This run uses the IHP SG13G2 PDK with a modified .lib file. The gates' delay, capacitance and power values were changed, so the results differ from those of the original IHP SG13G2. The other PDK files (.lef, .gds, wire RC) are unchanged.

**config.mk**
```make
export PLATFORM = ihp-sg13g2
export DESIGN_NAME = escaner_teclado
export DESIGN_NICKNAME = d
export VERILOG_FILES = /design/src/rtl/teclado_pkg.sv /design/src/rtl/anillo_columnas.sv /design/src/rtl/escaner_teclado.sv
export SDC_FILE = /design/constraint.sdc
export NUM_CORES = 1
export LEC_CHECK = 0
export ABC_AREA = 0
export BUFFER_PORTS_ARGS = -buffer_cell sg13g2_buf_2
export CAP_MARGIN = 10
export CORE_MARGIN = 22
export CORE_UTILIZATION = 35
export DETAILED_ROUTE_END_ITERATION = 8
export GPL_ROUTABILITY_DRIVEN = 0
export LIB_FILES = /design/modified/sg13g2_stdcell_typ_1p20V_25C.lib
export SETUP_SLACK_MARGIN = 0.05
export SYNTH_ARGS = -nofsm -noshare
export SYNTH_HDL_FRONTEND = slang
export SYNTH_HIERARCHICAL = 1
export SYNTH_SLANG_ARGS = --single-unit
```
**constraint.sdc**
```tcl
create_clock -name i_Clk -period 2.55 [get_ports i_Clk]
set_clock_uncertainty 0.1 [all_clocks]
set_input_delay 0.3825 -clock i_Clk [delete_from_list [all_inputs] [get_ports i_Clk]]
set_output_delay 0.3825 -clock i_Clk [all_outputs]
set_load 0.005 [all_outputs]
```
**src/rtl/teclado_pkg.sv**
```systemverilog
// Shared types and constants for the 4x4 keypad scanner.
package teclado_pkg;
  typedef enum logic [1:0] {SCAN, CONFIRM, REPORT, RELEASE} estado_e;

  localparam int NUM_FILAS = 4;
  localparam int NUM_COLS  = 4;
  localparam int CODE_W    = 4;

  localparam logic [NUM_COLS-1:0] COL_IDLE = 4'b1110;
endpackage

```
**src/rtl/anillo_columnas.sv**
```systemverilog
// Window counter plus one-hot active-low column ring; the ring steps once per
// window at the sample strobe unless frozen.
module anillo_columnas
  import teclado_pkg::*;
#(
  parameter int SCAN_DIV = 1000
) (
  input  logic                i_Clk,
  input  logic                i_Reset,
  input  logic                i_Congelar,
  output logic [NUM_COLS-1:0] o_Columnas,
  output logic [1:0]          o_Col_Idx,
  output logic                o_Muestra
);
  localparam int CW = $clog2(SCAN_DIV);

  logic [CW-1:0]       cnt_q, cnt_d;
  logic [NUM_COLS-1:0] ring_q, ring_d;

  always_ff @(posedge i_Clk or negedge i_Reset) begin
    if (!i_Reset) begin
      cnt_q  <= '0;
      ring_q <= COL_IDLE;
    end else begin
      cnt_q  <= cnt_d;
      ring_q <= ring_d;
    end
  end

  always_comb begin
    o_Muestra = (cnt_q == CW'(SCAN_DIV - 1));
    cnt_d     = o_Muestra ? '0 : cnt_q + CW'(1);
    ring_d    = (o_Muestra && !i_Congelar) ? {ring_q[NUM_COLS-2:0], ring_q[NUM_COLS-1]} : ring_q;
  end

  always_comb begin
    case (ring_q)
      4'b1101: o_Col_Idx = 2'd1;
      4'b1011: o_Col_Idx = 2'd2;
      4'b0111: o_Col_Idx = 2'd3;
      default: o_Col_Idx = 2'd0;
    endcase
  end

  assign o_Columnas = ring_q;
endmodule

```
**src/rtl/escaner_teclado.sv**
```systemverilog
// 4x4 keypad scanner: synchronizes rows, debounces one key at a time and hands
// the key code to the consumer through a valid/ack handshake.
module escaner_teclado
  import teclado_pkg::*;
#(
  parameter int SCAN_DIV       = 1000,
  parameter int DEBOUNCE_COUNT = 3
) (
  input  logic                 i_Clk,
  input  logic                 i_Reset,
  input  logic [NUM_FILAS-1:0] i_Filas,
  output logic [NUM_COLS-1:0]  o_Columnas,
  output logic [CODE_W-1:0]    o_Tecla,
  output logic                 o_Valido,
  input  logic                 i_Ack
);
  localparam int DW = $clog2(DEBOUNCE_COUNT + 1);

  logic [NUM_FILAS-1:0] sync1_q, sync2_q;
  estado_e              estado_q, estado_d;
  logic [DW-1:0]        deb_q, deb_d, deb_inc;
  logic [CODE_W-1:0]    code_q, code_d;
  logic [1:0]           col_idx, fila;
  logic [CODE_W-1:0]    cand;
  logic                 hit, muestra, avanzar;

  anillo_columnas #(.SCAN_DIV(SCAN_DIV)) u_anillo (
    .i_Clk      (i_Clk),
    .i_Reset    (i_Reset),
    .i_Congelar (!avanzar),
    .o_Columnas (o_Columnas),
    .o_Col_Idx  (col_idx),
    .o_Muestra  (muestra)
  );

  always_ff @(posedge i_Clk or negedge i_Reset) begin
    if (!i_Reset) begin
      sync1_q <= '1;
      sync2_q <= '1;
    end else begin
      sync1_q <= i_Filas;
      sync2_q <= sync1_q;
    end
  end

  // Lowest-numbered low row wins when several keys share the column.
  always_comb begin
    fila = 2'd0;
    for (int i = NUM_FILAS - 1; i >= 0; i--)
      if (!sync2_q[i]) fila = 2'(i);
  end

  assign hit     = ~&sync2_q;
  assign cand    = {col_idx, fila};
  assign deb_inc = deb_q + DW'(1);

  always_ff @(posedge i_Clk or negedge i_Reset) begin
    if (!i_Reset) begin
      estado_q <= SCAN;
      deb_q    <= '0;
      code_q   <= '0;
    end else begin
      estado_q <= estado_d;
      deb_q    <= deb_d;
      code_q   <= code_d;
    end
  end

  always_comb begin
    estado_d = estado_q;
    deb_d    = deb_q;
    code_d   = code_q;
    avanzar  = 1'b0;
    case (estado_q)
      SCAN: if (muestra) begin
        if (hit) begin
          code_d   = cand;
          deb_d    = DW'(1);
          estado_d = (DEBOUNCE_COUNT == 1) ? REPORT : CONFIRM;
        end else begin
          avanzar = 1'b1;
        end
      end
      CONFIRM: if (muestra) begin
        if (hit && cand == code_q) begin
          deb_d = deb_inc;
          if (deb_inc == DW'(DEBOUNCE_COUNT)) estado_d = REPORT;
        end else begin
          deb_d    = '0;
          avanzar  = 1'b1;
          estado_d = SCAN;
        end
      end
      // Code is held here until taken; a release meanwhile is irrelevant.
      REPORT: if (i_Ack) begin
        deb_d    = '0;
        estado_d = RELEASE;
      end
      RELEASE: if (muestra) begin
        if (hit) begin
          deb_d = '0;
        end else if (deb_inc == DW'(DEBOUNCE_COUNT)) begin
          deb_d    = '0;
          avanzar  = 1'b1;
          estado_d = SCAN;
        end else begin
          deb_d = deb_inc;
        end
      end
      default: estado_d = SCAN;
    endcase
  end

  always_comb begin
    o_Valido = (estado_q == REPORT);
    o_Tecla  = code_q;
  end
endmodule

```
**ihp-sg13g2_excerpts/config.mk**
```make
# From ihp-sg13g2/config.mk (excerpt)
# The design's config.mk overrides what is set with ?=.
export DONT_USE_CELLS += \
sg13g2_lgcp_1 \
sg13g2_sighold \
sg13g2_slgcp_1 \
sg13g2_dfrbp_2
export IO_PLACER_V ?= Metal2
export IO_PLACER_H ?= Metal3
export MIN_ROUTING_LAYER    ?= Metal2
export MAX_ROUTING_LAYER    ?= Metal5
```
**ihp-sg13g2_excerpts/tech.lef**
```lef
# From ihp-sg13g2/lef/sg13g2_tech.lef (excerpt)
LAYER Metal2
  TYPE ROUTING ;
  DIRECTION VERTICAL ;
  PITCH 0.48 ;
  WIDTH 0.20 ;
END Metal2
LAYER Metal3
  TYPE ROUTING ;
  DIRECTION HORIZONTAL ;
  PITCH 0.42 ;
  WIDTH 0.20 ;
END Metal3
LAYER Metal4
  TYPE ROUTING ;
  DIRECTION VERTICAL ;
  PITCH 0.48 ;
  WIDTH 0.20 ;
END Metal4
LAYER Metal5
  TYPE ROUTING ;
  DIRECTION HORIZONTAL ;
  PITCH 0.42 ;
  WIDTH 0.20 ;
END Metal5
# From ihp-sg13g2/lef/sg13g2_stdcell.lef (excerpt)
SITE CoreSite
  CLASS CORE ;
  SIZE 0.48 BY 3.78 ;
END CoreSite
```
**ihp-sg13g2_excerpts/setRC.tcl**
```tcl
# From ihp-sg13g2/setRC.tcl (excerpt)
# Resistance in kohm and capacitance in pF, per um of wire. Final timing uses extracted values instead.
set_layer_rc -layer Metal2 -resistance 2.53519E-03 -capacitance 1.69121E-04
set_layer_rc -layer Metal3 -resistance 1.54329E-03 -capacitance 1.82832E-04
set_layer_rc -layer Metal4 -resistance 6.31424E-04 -capacitance 1.66454E-04
set_layer_rc -layer Metal5 -resistance 6.84051E-04 -capacitance 8.57431E-05
set_wire_rc -signal -resistance 2.07259E-03 -capacitance 1.73072E-04
set_wire_rc -clock -resistance 2.48603E-03 -capacitance 1.44812E-04
```
**ihp-sg13g2_excerpts/modified/cells.lib**
```liberty
/* modified .lib: these are not the original PDK's values */
/* Excerpt of the modified library that the flow read. It holds, for a selection of cell families,
   the type with the most instances after synthesis of run 1. Some cells of the worst setup path
   after layout of run 1 are included. Delay tables are given for some arcs of that path, cut to the
   rows and columns near its slews and loads. Of an arc's conditions, only those that set its delay
   on the path are kept. The other tables are samples, cut to their first index points. Everything
   else is left out. */
/* /design/modified/sg13g2_stdcell_typ_1p20V_25C.lib (modified) */
library (sg13g2_stdcell_typ_1p20V_25C) {
  delay_model : table_lookup;
  capacitive_load_unit (1,pf);
  leakage_power_unit : "1pW";
  time_unit : "1ns";
  voltage_unit : "1V";
  nom_voltage : 1.2;
  power_lut_template (POWER_7x7ds1) {
    variable_1 : input_transition_time;
    variable_2 : total_output_net_capacitance;
  }
  lu_table_template (TIMING_DELAY_7x7ds1) {
    variable_1 : input_net_transition;
    variable_2 : total_output_net_capacitance;
  }
  power_lut_template (passive_POWER_7x1ds1) {
    variable_1 : input_transition_time;
  }
  cell (sg13g2_a21oi_1) {
    area : 9.072;
    cell_leakage_power : 85.8578;
    pin (Y) {
      direction : "output";
      function : "!((A1*A2)+B1)";
      max_capacitance : 0.3;
      timing () {
        related_pin : "A1";
        timing_sense : negative_unate;
        timing_type : combinational;
        cell_rise (TIMING_DELAY_7x7ds1) {
          index_1 ("0.0186, 0.0966, 0.174");
          index_2 ("0.001, 0.0234");
          values ( \
            "0.0262697, 0.100074", \
            "0.0406828, 0.118251", \
            "0.0485725, 0.133533" \
          );
        }
      }
    }
    pin (A1) {
      direction : "input";
      capacitance : 0.00373726;
      rise_capacitance : 0.00370254;
      fall_capacitance : 0.00377198;
    }
    pin (A2) {
      direction : "input";
      capacitance : 0.00378137;
      rise_capacitance : 0.00383882;
      fall_capacitance : 0.00372392;
    }
    pin (B1) {
      direction : "input";
      capacitance : 0.00356908;
      rise_capacitance : 0.00365651;
      fall_capacitance : 0.00348166;
    }
  }
  cell (sg13g2_and2_1) {
    area : 9.072;
    cell_leakage_power : 101.831;
    pin (X) {
      direction : "output";
      function : "(A*B)";
      max_capacitance : 0.3;
    }
    pin (A) {
      direction : "input";
      capacitance : 0.00287309;
      rise_capacitance : 0.00287514;
      fall_capacitance : 0.00287104;
    }
    pin (B) {
      direction : "input";
      capacitance : 0.00286582;
      rise_capacitance : 0.00292613;
      fall_capacitance : 0.0028055;
    }
  }
  cell (sg13g2_and3_2) {
    area : 12.7008;
    pin (X) {
      direction : "output";
      function : "(A*B*C)";
      max_capacitance : 0.6;
      timing () {
        related_pin : "B";
        timing_sense : positive_unate;
        timing_type : combinational;
        cell_rise (TIMING_DELAY_7x7ds1) {
          index_1 ("0.0186, 0.0966");
          index_2 ("0.001, 0.0468, 0.078");
          values ( \
            "0.0678126, 0.117625, 0.142953", \
            "0.086007, 0.136041, 0.1615" \
          );
        }
      }
    }
    pin (A) {
      direction : "input";
      capacitance : 0.00288654;
      rise_capacitance : 0.00288232;
      fall_capacitance : 0.00289075;
    }
    pin (B) {
      direction : "input";
      capacitance : 0.00285207;
      rise_capacitance : 0.00290504;
      fall_capacitance : 0.00279911;
    }
    pin (C) {
      direction : "input";
      capacitance : 0.00285646;
      rise_capacitance : 0.00292213;
      fall_capacitance : 0.00279078;
    }
  }
  cell (sg13g2_buf_1) {
    area : 7.2576;
    cell_leakage_power : 73.9124;
    pin (X) {
      direction : "output";
      function : "A";
      max_capacitance : 0.3;
      timing () {
        related_pin : "A";
        timing_sense : positive_unate;
        timing_type : combinational;
        cell_rise (TIMING_DELAY_7x7ds1) {
          index_1 ("0.0186, 0.0966");
          index_2 ("0.001, 0.0234");
          values ( \
            "0.0293235, 0.0680358", \
            "0.0489548, 0.0880445" \
          );
        }
      }
    }
    pin (A) {
      direction : "input";
      capacitance : 0.00196915;
      rise_capacitance : 0.00199468;
      fall_capacitance : 0.00194362;
    }
  }
  cell (sg13g2_dfrbpq_1) {
    area : 48.9888;
    cell_leakage_power : 311.415;
    pin (Q) {
      direction : "output";
      function : "IQ";
      max_capacitance : 0.3;
      timing () {
        related_pin : "CLK";
        timing_sense : non_unate;
        timing_type : rising_edge;
        cell_rise (TIMING_DELAY_7x7ds1) {
          index_1 ("0.0186, 0.0966");
          index_2 ("0.0234, 0.039");
          values ( \
            "0.150658, 0.180113", \
            "0.176597, 0.206131" \
          );
        }
      }
    }
    pin (CLK) {
      direction : "input";
      capacitance : 0.00254811;
      rise_capacitance : 0.0027318;
      fall_capacitance : 0.00233379;
      internal_power () {
        rise_power (passive_POWER_7x1ds1) {
          index_1 ("0.0186, 0.0966, 0.174");
          values ( \
            "0.00872697, 0.0084218, 0.00844265" \
          );
        }
      }
    }
    pin (D) {
      direction : "input";
      capacitance : 0.00130605;
      rise_capacitance : 0.00129677;
      fall_capacitance : 0.00131534;
    }
    pin (RESET_B) {
      direction : "input";
      capacitance : 0.00467973;
      rise_capacitance : 0.00468886;
      fall_capacitance : 0.00467211;
    }
    ff (IQ,IQN) {
      clear : "RESET_B'";
      clocked_on : "CLK";
      next_state : "D";
    }
  }
  cell (sg13g2_inv_1) {
    area : 5.4432;
    cell_leakage_power : 32.1316;
    pin (Y) {
      direction : "output";
      function : "!(A)";
      max_capacitance : 0.3;
      timing () {
        related_pin : "A";
        timing_sense : negative_unate;
        timing_type : combinational;
        cell_fall (TIMING_DELAY_7x7ds1) {
          index_1 ("0.0186, 0.0966, 0.174");
          index_2 ("0.001, 0.0234");
          values ( \
            "0.0121291, 0.0440104", \
            "0.0242074, 0.0718885", \
            "0.0307481, 0.092656" \
          );
        }
      }
    }
    pin (A) {
      direction : "input";
      capacitance : 0.00332624;
      rise_capacitance : 0.00338627;
      fall_capacitance : 0.00326622;
    }
  }
  cell (sg13g2_mux2_1) {
    area : 18.144;
    cell_leakage_power : 162.584;
    pin (X) {
      direction : "output";
      function : "(!S*A0)+(S*A1)";
      max_capacitance : 0.3;
      timing () {
        related_pin : "S";
        timing_sense : negative_unate;
        timing_type : combinational;
        when : "(A0 * !A1)";
        cell_fall (TIMING_DELAY_7x7ds1) {
          index_1 ("0.0966, 0.174, 0.3294");
          index_2 ("0.001, 0.0234, 0.039");
          values ( \
            "0.122114, 0.168978, 0.194715", \
            "0.137219, 0.183999, 0.209841", \
            "0.158885, 0.205732, 0.231503" \
          );
        }
      }
    }
    pin (A0) {
      direction : "input";
      capacitance : 0.00275274;
      rise_capacitance : 0.00279478;
      fall_capacitance : 0.0027107;
    }
    pin (A1) {
      direction : "input";
      capacitance : 0.00285576;
      rise_capacitance : 0.00289763;
      fall_capacitance : 0.0028139;
    }
    pin (S) {
      direction : "input";
      capacitance : 0.00499981;
      rise_capacitance : 0.00504562;
      fall_capacitance : 0.00495399;
    }
  }
  cell (sg13g2_nand2_1) {
    area : 7.2576;
    cell_leakage_power : 80.4331;
    pin (Y) {
      direction : "output";
      function : "!(A*B)";
      max_capacitance : 0.3;
    }
    pin (A) {
      direction : "input";
      capacitance : 0.00300137;
      rise_capacitance : 0.00304475;
      fall_capacitance : 0.00295799;
    }
    pin (B) {
      direction : "input";
      capacitance : 0.00309724;
      rise_capacitance : 0.00321987;
      fall_capacitance : 0.00297461;
    }
  }
  cell (sg13g2_nand3_1) {
    area : 9.072;
    pin (Y) {
      direction : "output";
      function : "!(A*B*C)";
      max_capacitance : 0.3;
      timing () {
        related_pin : "A";
        timing_sense : negative_unate;
        timing_type : combinational;
        cell_fall (TIMING_DELAY_7x7ds1) {
          index_1 ("0.0186, 0.0966, 0.174");
          index_2 ("0.001, 0.0234");
          values ( \
            "0.0246006, 0.100936", \
            "0.0388755, 0.121565", \
            "0.0479546, 0.141304" \
          );
        }
      }
    }
    pin (A) {
      direction : "input";
      capacitance : 0.00299496;
      rise_capacitance : 0.00303237;
      fall_capacitance : 0.00295755;
    }
    pin (B) {
      direction : "input";
      capacitance : 0.00312987;
      rise_capacitance : 0.00323951;
      fall_capacitance : 0.00302023;
    }
    pin (C) {
      direction : "input";
      capacitance : 0.00309834;
      rise_capacitance : 0.00322426;
      fall_capacitance : 0.00297241;
    }
  }
  cell (sg13g2_nor2_1) {
    area : 7.2576;
    cell_leakage_power : 60.5342;
    pin (Y) {
      direction : "output";
      function : "!(A+B)";
      max_capacitance : 0.3;
    }
    pin (A) {
      direction : "input";
      capacitance : 0.00258458;
      rise_capacitance : 0.00256035;
      fall_capacitance : 0.0026088;
    }
    pin (B) {
      direction : "input";
      capacitance : 0.0024812;
      rise_capacitance : 0.00254385;
      fall_capacitance : 0.00241854;
    }
  }
  cell (sg13g2_nor3_2) {
    area : 16.3296;
    pin (Y) {
      direction : "output";
      function : "!(A+B+C)";
      max_capacitance : 0.6;
      timing () {
        related_pin : "A";
        timing_sense : negative_unate;
        timing_type : combinational;
        cell_rise (TIMING_DELAY_7x7ds1) {
          index_1 ("0.0186, 0.0966, 0.174");
          index_2 ("0.001, 0.0468");
          values ( \
            "0.0530635, 0.20863", \
            "0.0721167, 0.229422", \
            "0.083429, 0.245942" \
          );
        }
      }
    }
    pin (A) {
      direction : "input";
      capacitance : 0.00489574;
      rise_capacitance : 0.00483982;
      fall_capacitance : 0.00495165;
    }
    pin (B) {
      direction : "input";
      capacitance : 0.00488903;
      rise_capacitance : 0.00488763;
      fall_capacitance : 0.00489042;
    }
    pin (C) {
      direction : "input";
      capacitance : 0.00473607;
      rise_capacitance : 0.00488168;
      fall_capacitance : 0.00459046;
    }
  }
  cell (sg13g2_o21ai_1) {
    area : 9.072;
    cell_leakage_power : 82.316;
    pin (Y) {
      direction : "output";
      function : "!((A1+A2)*B1)";
      max_capacitance : 0.3;
      timing () {
        related_pin : "A1";
        timing_sense : negative_unate;
        timing_type : combinational;
        cell_rise (TIMING_DELAY_7x7ds1) {
          index_1 ("0.0186, 0.0966, 0.174");
          index_2 ("0.001, 0.0234, 0.039");
          values ( \
            "0.0621626, 0.207973, 0.307815", \
            "0.0886739, 0.23811, 0.338215", \
            "0.105912, 0.263901, 0.364373" \
          );
        }
      }
      internal_power () {
        related_pin : "B1";
        rise_power (POWER_7x7ds1) {
          index_1 ("0.0186, 0.0966");
          index_2 ("0.001, 0.0234, 0.039");
          values ( \
            "0.00167436, 0.0021821, 0.00217457", \
            "0.00152273, 0.00194875, 0.00198728" \
          );
        }
      }
    }
    pin (A1) {
      direction : "input";
      capacitance : 0.00289953;
      rise_capacitance : 0.00297919;
      fall_capacitance : 0.00281987;
    }
    pin (A2) {
      direction : "input";
      capacitance : 0.00287292;
      rise_capacitance : 0.00303368;
      fall_capacitance : 0.00271215;
    }
    pin (B1) {
      direction : "input";
      capacitance : 0.00276028;
      rise_capacitance : 0.00283767;
      fall_capacitance : 0.00268289;
    }
  }
  cell (sg13g2_or3_2) {
    area : 14.5152;
    cell_leakage_power : 88.6002;
    pin (X) {
      direction : "output";
      function : "(A+B+C)";
      max_capacitance : 0.6;
      timing () {
        related_pin : "A";
        timing_sense : positive_unate;
        timing_type : combinational;
        cell_fall (TIMING_DELAY_7x7ds1) {
          index_1 ("0.0186, 0.0966, 0.174");
          index_2 ("0.001, 0.0468, 0.078");
          values ( \
            "0.0952516, 0.14696, 0.170284", \
            "0.110798, 0.162844, 0.186167", \
            "0.122384, 0.174619, 0.19797" \
          );
        }
      }
    }
    pin (A) {
      direction : "input";
      capacitance : 0.00240469;
      rise_capacitance : 0.0024124;
      fall_capacitance : 0.00239697;
    }
    pin (B) {
      direction : "input";
      capacitance : 0.00234503;
      rise_capacitance : 0.00237739;
      fall_capacitance : 0.00231268;
    }
    pin (C) {
      direction : "input";
      capacitance : 0.00222894;
      rise_capacitance : 0.00232035;
      fall_capacitance : 0.00213753;
    }
  }
  cell (sg13g2_xnor2_1) {
    area : 14.5152;
    cell_leakage_power : 97.3835;
    pin (Y) {
      direction : "output";
      function : "!(A^B)";
      max_capacitance : 0.3;
      timing () {
        related_pin : "A";
        timing_sense : non_unate;
        timing_type : combinational;
        cell_rise (TIMING_DELAY_7x7ds1) {
          index_1 ("0.0186, 0.0966, 0.174");
          index_2 ("0.001, 0.0234, 0.039");
          values ( \
            "0.0473246, 0.162181, 0.240422", \
            "0.0712859, 0.190167, 0.268725", \
            "0.0861711, 0.214339, 0.293575" \
          );
        }
      }
      internal_power () {
        related_pin : "B";
        rise_power (POWER_7x7ds1) {
          index_1 ("0.0186, 0.0966");
          index_2 ("0.001, 0.0234, 0.039");
          values ( \
            "0.00453416, 0.00451531, 0.00441244", \
            "0.00434196, 0.00443182, 0.00440998" \
          );
        }
      }
    }
    pin (A) {
      direction : "input";
      capacitance : 0.00607153;
      rise_capacitance : 0.00610738;
      fall_capacitance : 0.00603569;
    }
    pin (B) {
      direction : "input";
      capacitance : 0.00549537;
      rise_capacitance : 0.00551838;
      fall_capacitance : 0.00547237;
    }
  }
}
```
(results with the modified .lib)
Word-level counts from Yosys, hierarchy flattened
Index checks and enable logic that the tools add are counted.

storage, ports and cells
  bits of input ports = 7
  output and inout bits = 9
  flip-flop bits (word level) = 30

cells by class
  equality and inequality tests = 17
  mux-type cells = 31
  bitwise logic cells = 1
  $add $sub $neg = 2
  reduce and logical (&&, ||, !) cells = 8

operators with widths
  kind                   count
  $mux 2                 19
  $pmux 2 s4             2
  $ne 2x2->1 const B     6
  $add 10x1->10 const B  1
  $eq 10x10->1 const B   1
  $mux 10                1
  $eq 4x4->1 const B     2
  $reduce_and 8->1       1
  $mux 1                 7
  $eq 2x2->1 const B     3
  $pmux 2 s3             1
  $reduce_and 5->1       1
  $eq 4x3->1 const B     1
  $eq 4x4->1             1
  $reduce_and 4->1       1
  $ne 3x3->1 const B     1
  $pmux 1 s3             1
  $reduce_and 3->1       1
  $add 2x1->2 const B    1
  $eq 2x1->1 const B     1
  $logic_and 1x1->1      2
  $logic_not 2->1        1
  $ne 2x1->1 const B     1
  $logic_not 1->1        1
  $not 1->1              1

Depth between registers and ports, before layout
Gate-level depths: netlist of run 1.

  word-level depth = 10
  gate-level depth with buffers = 8
  mapped depth without buffers = 8

Cells and area by module
Netlist of run 1, hierarchy kept.

by module, submodules not included
  module           area an instance (µm²)  instances  cells each
  escaner_teclado  1435.0                  1          87
  anillo_columnas  1255.6                  1          70

Least setup slack after synthesis of run 1
OpenSTA, ideal clock, no wires.

  kind = reg-to-reg
  from = reg u_anillo.cnt_q[0]
  to = reg u_anillo.ring_q[2] (netlist: u_anillo/o_Columnas[2])
  path buffers = 0
  required time = 2369 ps
  arrival = 815 ps
  setup slack = 1554 ps
  stages on the path, launching flop included = 8
  cells stage by stage = dfrbpq_1 and3_2 nand3_1 nor2_1 inv_1 or3_2 nor3_2 mux2_1

between the ends
  word-level cells in the longest chain between the ends = 4
  elaborated cells on any way between the ends = 6

RTL lines
  what                       line                                                                 text
  from (decl)                anillo_columnas.sv:17                                                logic [CW-1:0] cnt_q, cnt_d;
  from (signal assigned)     anillo_columnas.sv:25                                                cnt_q <= cnt_d;
  $eq 10x10->1 (*)           anillo_columnas.sv:31                                                o_Muestra = (cnt_q == CW'(SCAN_DIV - 1));
  named net muestra          escaner_teclado.sv:25                                                logic hit, muestra, avanzar;
  $mux 1 (on tied branches)  escaner_teclado.sv:99, escaner_teclado.sv:75, escaner_teclado.sv:84
  $pmux 1 s3                 escaner_teclado.sv:74                                                case (estado_q)
  $logic_and 1x1->1 (*)      anillo_columnas.sv:33                                                ring_d = (o_Muestra && !i_Congelar) ? {ring_q[NUM_COLS-2:0], ring_q[NUM_COLS-1]} : ring_q;
  to (signal assigned)       anillo_columnas.sv:26                                                ring_q <= ring_d;
  to (decl)                  anillo_columnas.sv:18                                                logic [NUM_COLS-1:0] ring_q, ring_d;

The timed path passes the listed nets; every way through them passes the cells marked *.
A chain may end at the register's enable or synchronous reset.

Worst setup path in the final report of run 1
  from = reg u_anillo.cnt_q[0]
  to = reg u_anillo.ring_q[1] (netlist: u_anillo/o_Columnas[1])

Same word-level chain as after synthesis.

Use of the excerpt's cells after synthesis of run 1
instances and area
  cell type                      count  area (µm²)
  dfrbpq_1                       30     1469.7
  inv_1                          20     108.9
  nand2_1                        16     116.1
  o21ai_1                        14     127.0
  xnor2_1                        9      130.6
  nand3_1                        9      81.6
  nor2_1                         9      65.3
  a21oi_1                        8      72.6
  mux2_1                         7      127.0
  nor3_2                         2      32.7
  and2_1                         2      18.1
  or3_2                          1      14.5
  and3_2                         1      12.7
  buf_1                          1      7.3
  types not in the excerpt (13)  28     306.5
  all cells                      157    2690.6

Slew, load and delay along the final worst setup path of run 1
Loads are pin plus wire capacitance. Wire resistance can move a delay away from a plain table lookup.

launch
  kind = reg-to-reg
  launch clock arrival = 0.1175 ns

arcs
  cell type  arc     edge in and out  input wire delay (ns)  input slew (ns)  load capacitance (pF)  arc delay (ns)
  dfrbpq_1   CLK->Q  rise->rise       0.0000                 0.0199           0.0237                 0.1516
  and3_2     B->X    rise->rise       0.0001                 0.0696           0.0199                 0.1003
  nand3_1    A->Y    rise->fall       0.0001                 0.0362           0.0218                 0.0999
  nor2_1     B->Y    fall->rise       0.0003                 0.1106           0.0244                 0.1631
  inv_1      A->Y    rise->fall       0.0003                 0.1637           0.0095                 0.0526
  or3_2      A->X    fall->fall       0.0001                 0.0373           0.0078                 0.1066
  nor3_2     A->Y    fall->rise       0.0001                 0.0271           0.0269                 0.1430
  mux2_1     S->X    rise->fall       0.0004                 0.1543           0.0021                 0.1356

at the end point
  arrival = 1.0717 ns
  required time = 2.4892 ns
  setup slack = 1.4175 ns

(results with the modified .lib)
==> results.yml, run 1 <==
status:
  status: "completed"
layout:
  final_cell_mix: "30 x dfrbpq_1, 20 x inv_1, 17 x buf_2"
  finalNonFillerCells: 187
  nets: 194
  final_common_cell: "dfrbpq_1"
  design_area_um2: 3000
  diodes: 0
  syn2layout_area_growth_pct: 11.7
  layout-drive-gt1-share_pct: 17.1
synth:
  syn-num-nets: 164
  synth_top_area_cell: "dfrbpq_1"
  netlist_area_um2: 2690
  synth.top_cell.area_share_pct: 54.6
  synthTopCellsByArea: "dfrbpq_1 55%, xnor2_1 4.9%, mux2_1 4.7%, o21ai_1 4.7%, nand2_1 4.3%"
  syn_area_per_cell_um2: 17.1
  ys_types: 27
  synth_warnings: 4
  synthCells: 157
  synth_seq_cells: 30
  synth-seq-area-share_pct: 54.6
global_route:
  track_usage_pct: 3.39
  grt_pass1_wl_mm: 6.26
  antenna_found_initial: 0
  grt_max_degree: 9
  gr-total-overflow: 0
  grt_pass1_vias: 1110
clocking:
  cts-resized-gates: 0
  cts_buffer_depth: 2
  postCtsHoldBufs: 0
  postCtsSetupRepairBufs: 0
  cts_tree: "built"
  htreeDepth: 3
  root_buffer: "buf_4"
  cts_inserted_buffers: 9
  clock_sinks: 30
  cts.clk_slew.worst_paths_ns: 0.02
  insertion_delay_ns: 0.12
routing:
  vias: 1083
  wl_per_cell_um: 20.5
  drt-pass1-iter-count: 4
  wirelength_mm: 3.84
  detail-route-antenna-nets: 0
  avgViaCountPerCell: 5.79
  first_iter_violations: 41
  drc: 0
timing:
  drv_fanout: 0
  setup_tns_ns: 0
  period_minus_slack_ns: 1.13
  setup_violations: 0
  slew_violations: 0
  tightest_slew_ns: 0.258
  maxSlewHeadroom_pct: 89.7
  max_freq_mhz: 883
  rsz0062_at_grt: "no"
  hold_viol: 0
  period_share_pct: 44.4
  fin_ws_ns: 1.42
critical_path:
  crit_family: "simple AND/OR/NAND/NOR gates"
  reg2reg_to: "u_anillo/o_Columnas[1]"
  slowest_delay_ns: 0.16
  crit_fanout: 5
  critPathLaunch: "u_anillo/cnt_q[0]"
  crit_cells: 7
  path_buf_inv: 1
  timing.rr.start: "u_anillo/cnt_q[0]"
  start_kind: "flop"
  cp_cell_sequence: "and3_2, nand3_1, nor2_1, inv_1, or3_2, nor3_2, mux2_1"
  cp.required_ns: 2.49
  cpMaxStageDelayCell: "nor2_1"
  cp-endpoint: "u_anillo/o_Columnas[1]"
  reg2reg_slack_ns: 1.42
  crit_type: "flop to flop"
  rr_worst_depth: 7
  arrival_ns: 1.07
  end_kind: "flop"
placement:
  port_buffers: 15
  dpl.hpwl_mm: 2.88
  placed_cell_area_um2: 2860
  dp.cells: 176
  post-place-ws_ns: 1.43
power:
  peakVddDrop_v: 0.00252
  p_per_area_nw_per_um2: 235
  p_leak_nw: 245
hold_path:
  min_from: "sync1_q[2]"
  hold_class: "flop to flop"
floorplan:
  core_area_um2: 7600
  taps: 0
  ios: 16
  rows: 23
  fp.dieH_um: 132
  die_w_um: 132
  dieArea_um2: 17300
  initial_core_util_pct: 35.4
run:
  cap_violations: 0
## metal layers
layer / GRT usage, % / wire length (µm) / up-vias
Metal1: - / - / 613
Metal4: 0 / 6 / 0
Metal3: 5.89 / 1810 / 2
Metal5: 0 / 0 / -
Metal2: 7.91 / 2020 / 468
## final cells by class
type / count / area [µm²]
Multi-Input combinational cell: 106 / 1100
Sequential cell: 30 / 1470
Clock buffer: 11 / 149
Timing Repair Buffer: 20 / 172
Fill cell: 480 / 4590
Inverter: 20 / 109
## sequential cells by signal (all words and copies together) (netlist names)
name / flops
sync2_q: 4
deb_q: 2
u_anillo/cnt_q: 10
o_Tecla: 4
sync1_q: 4
estado_q: 2
u_anillo/o_Columnas: 4
## cells in the mapped netlist
cell type	instances
a21oi_1	8
o21ai_1	14
a22oi_1	4
and2_1	2
or2_1	1
dfrbpq_1	30
nor4_2	1
inv_1	20
buf_1	1
and3_1	1
nor2_1	9
nor2_2	1
nor3_2	2
nand3b_1	2
xnor2_1	9
mux2_1	7
nor3_1	5
nand2b_1	1
and3_2	1
a21o_1	2
nand3_1	9
or3_1	1
or3_2	1
nor2b_1	6
nand2_1	16
xor2_1	1
nand4_1	2
## cells by family after synthesis
kind of cell	synth area share, %
AO/OA/AOI/OAI	9.97
XOR/XNOR	5.39
buffers and inverters	4.32
flip-flops	54.6
multiplexers	4.72
AND/OR/NAND/NOR	21.0
## worst register-to-register path, stage by stage, from the launching register on
cell      delay, ns
dfrbpq_1       0.15
and3_2         0.10
nand3_1        0.10
nor2_1         0.16
inv_1          0.05
or3_2          0.11
nor3_2         0.14
mux2_1         0.14
## how the worst min path moves through the flow
stage	endpoint	depth (start not counted)	slack, ns
global route	sync2_q[0]	0	0.03
detailed placement	sync2_q[2]	0	0.02
global placement	sync2_q[0]	0	0.02
finish	sync2_q[2]	0	0.03
CTS	sync2_q[2]	0	0.03
floorplan	sync2_q[0]	0	0.02
## where the power goes
part | switching [mW] | internal, mW
registers | 0.00236 | 0.498
logic | 0.00960 | 0.00389
clock network | 0.101 | 0.0907
total | 0.113 | 0.592
## metrics by stage
stage	power, mW	util [%]	hold WS [ns]
floorplan	0.507	-	0.0235
global placement	0.516	37.6	0.0239
detailed placement	0.516	37.6	0.0239
CTS	0.716	39.6	0.0273
global route	0.737	39.6	0.0289
finish	0.705	39.6	0.0269
No activity file was read; power rests on OpenSTA's default activity.
==> inputs of run 2 (changes only) <==
==> constraint.sdc (replaced) <==
create_clock -name i_Clk -period 1.15 [get_ports i_Clk]
set_clock_uncertainty 0.1 [all_clocks]
set_input_delay 0.1725 -clock i_Clk [delete_from_list [all_inputs] [get_ports i_Clk]]
set_output_delay 0.1725 -clock i_Clk [all_outputs]
set_load 0.005 [all_outputs]
(results with the modified .lib)
==> run 2 against run 1 <==
  * Via count up 2.7%
  * Count of clock-buffer cells in the layout is the same
  * Clock power grew 120%
  * Power up 120%
  * Hold slack worse by 0.0067 ns
  * Register-to-register slack got worse by 1.3 ns
  * Utilization up 0.76 points
  * Fmax increased by 10%
  * Largest cell class unchanged
  * Die area unchanged
  * Wire length hardly changed
==> results.yml, run 2 (synthesis results as in run 1) <==
layout:
  nFillCells: 481
  syn2layout_area_growth_pct: 13.8
  final_common_cell: "dfrbpq_1"
  layout-drive-gt1-share_pct: 17.6
  seq_area_um2: 1470
  largest_reg_flops: 10
  nets: 200
  design_area_um2: 3060
  final_cell_mix: "30 x dfrbpq_1, 20 x inv_1, 17 x buf_2"
  diodes: 0
  finalNonFillerCells: 193
  multi_input_area_um2: 1120
  largest-register: "u_anillo/cnt_q"
floorplan:
  core_area_um2: 7600
  taps: 0
  dieArea_um2: 17300
  rows: 23
  initial_core_util_pct: 35.4
  ios: 16
  die_w_um: 132
  fp.dieH_um: 132
critical_path:
  slowest_delay_ns: 0.15
  crit_type: "flop to flop"
  crit_cells: 8
  cp.required_ns: 1.09
  path_buf_inv: 0
  arrival_ns: 0.97
  end_kind: "flop"
  cp_cell_sequence: "xnor2_1, nor3_2, xnor2_1, nand4_1, nor3_2, or3_2, nor3_2, mux2_1"
  rr_worst_depth: 8
  start_kind: "flop"
  cpMaxStageDelayCell: "dfrbpq_1"
  crit_fanout: 5
  timing.rr.start: "u_anillo/o_Columnas[1]"
  crit_family: "simple AND/OR/NAND/NOR gates"
  critPathLaunch: "u_anillo/o_Columnas[1]"
  crit_path_frequent_cell: "nor3_2"
clocking:
  postCtsSetupRepairBufs: 0
  htreeDepth: 3
  cts.clk_slew.worst_paths_ns: 0.02
  root_buffer: "buf_4"
  cts_inserted_buffers: 9
  insertion_delay_ns: 0.12
  cts_buffer_depth: 2
  clock_sinks: 30
  cts_tree: "built"
power:
  swShare_pct: 15.9
  pwr-share-seq_pct: 71.0
  peakVddDrop_v: 0.00321
  clkPwrFrac_pct: 27.1
  p_leak_nw: 241
  p_per_area_nw_per_um2: 510
  power.switching_mw: 0.247
  finalPower_mw: 1.56
  combinationalPowerShare_pct: 1.9
  intPower_mw: 1.31
routing:
  wl_per_cell_um: 19.9
  vias: 1112
  drc: 0
  detail-route-antenna-nets: 0
  first_iter_violations: 57
  drt-pass1-iter-count: 4
  avgViaCountPerCell: 5.76
  wirelength_mm: 3.84
timing:
  hold_viol: 0
  slew_violations: 0
  setup_violations: 0
  period_minus_slack_ns: 1.03
  fin_ws_ns: 0.121
  max_freq_mhz: 972
  setup_tns_ns: 0
  drv_fanout: 0
  maxSlewHeadroom_pct: 94.4
  rsz0062_at_grt: "no"
  tightest_slew_ns: 0.141
  period_share_pct: 89.5
placement:
  dpl.hpwl_mm: 2.91
  dp.cells: 182
  post-place-ws_ns: 0.0598
  placed_cell_area_um2: 2900
  port_buffers: 15
hold_path:
  hold_class: "input pin to flop"
  min_from: "i_Filas[3]"
  whs_path_depth: 2
global_route:
  grt_max_degree: 9
  grt_pass1_wl_mm: 6.39
  antenna_found_initial: 0
  grt_pass1_vias: 1136
  track_usage_pct: 3.39
  gr-total-overflow: 0
status:
  status: "completed"
run:
  cap_violations: 0
run 2: layer usage:
metal   global-route usage (%)  vias to the layer above  wire length [µm]
Metal5                       0                        -                 0
Metal4                       0                        0                44
Metal3                    5.44                        4              1760
Metal2                    8.48                      487              2040
Metal1                       -                      621                 -
run 2: final cells by class:
class | count | share of cell area, %
Multi-Input combinational cell | 106 | 36.6
Clock buffer | 11 | 4.86
Sequential cell | 30 | 48.0
Timing Repair Buffer | 26 | 7.05
Inverter | 20 | 3.55
run 2: path summary, 6_finish.rpt:
kind,to,slack (ns)
min in group asynchronous,sync1_q[3],0.09
worst min register to register,sync2_q[1],0.03
worst max-delay path,u_anillo/o_Columnas[3],0.12
worst min-delay path,sync1_q[3],0.02
worst max register to register,u_anillo/o_Columnas[3],0.12
max in group asynchronous,o_Tecla[3],0.63
run 2: what timing repair did:
action                                 in CTS  in global routing
setup endpoints to repair                   0                  5
hold buffers                                0                  0
endpoints found under the hold margin       0                  0
resized for setup                           0                  2
run 2: power groups by stage:
stage | clock network, mW | logic, mW | registers (mW)
CTS | 0.441 | 0.0305 | 1.11
detailed placement | 0 | 0.0303 | 1.11
floorplan | 0 | 0.00979 | 1.11
global route | 0.485 | 0.0346 | 1.11
finish | 0.423 | 0.0298 | 1.11
global placement | 0 | 0.0306 | 1.11
run 2: stage by stage:
stage	hold WS, ns	utilization (%)
finish	0.0202	40.3
global route	0.00747	40.3
CTS	0.0127	40.1
detailed placement	0.0239	38.2
global placement	0.0239	38.2
floorplan	0.0235	-
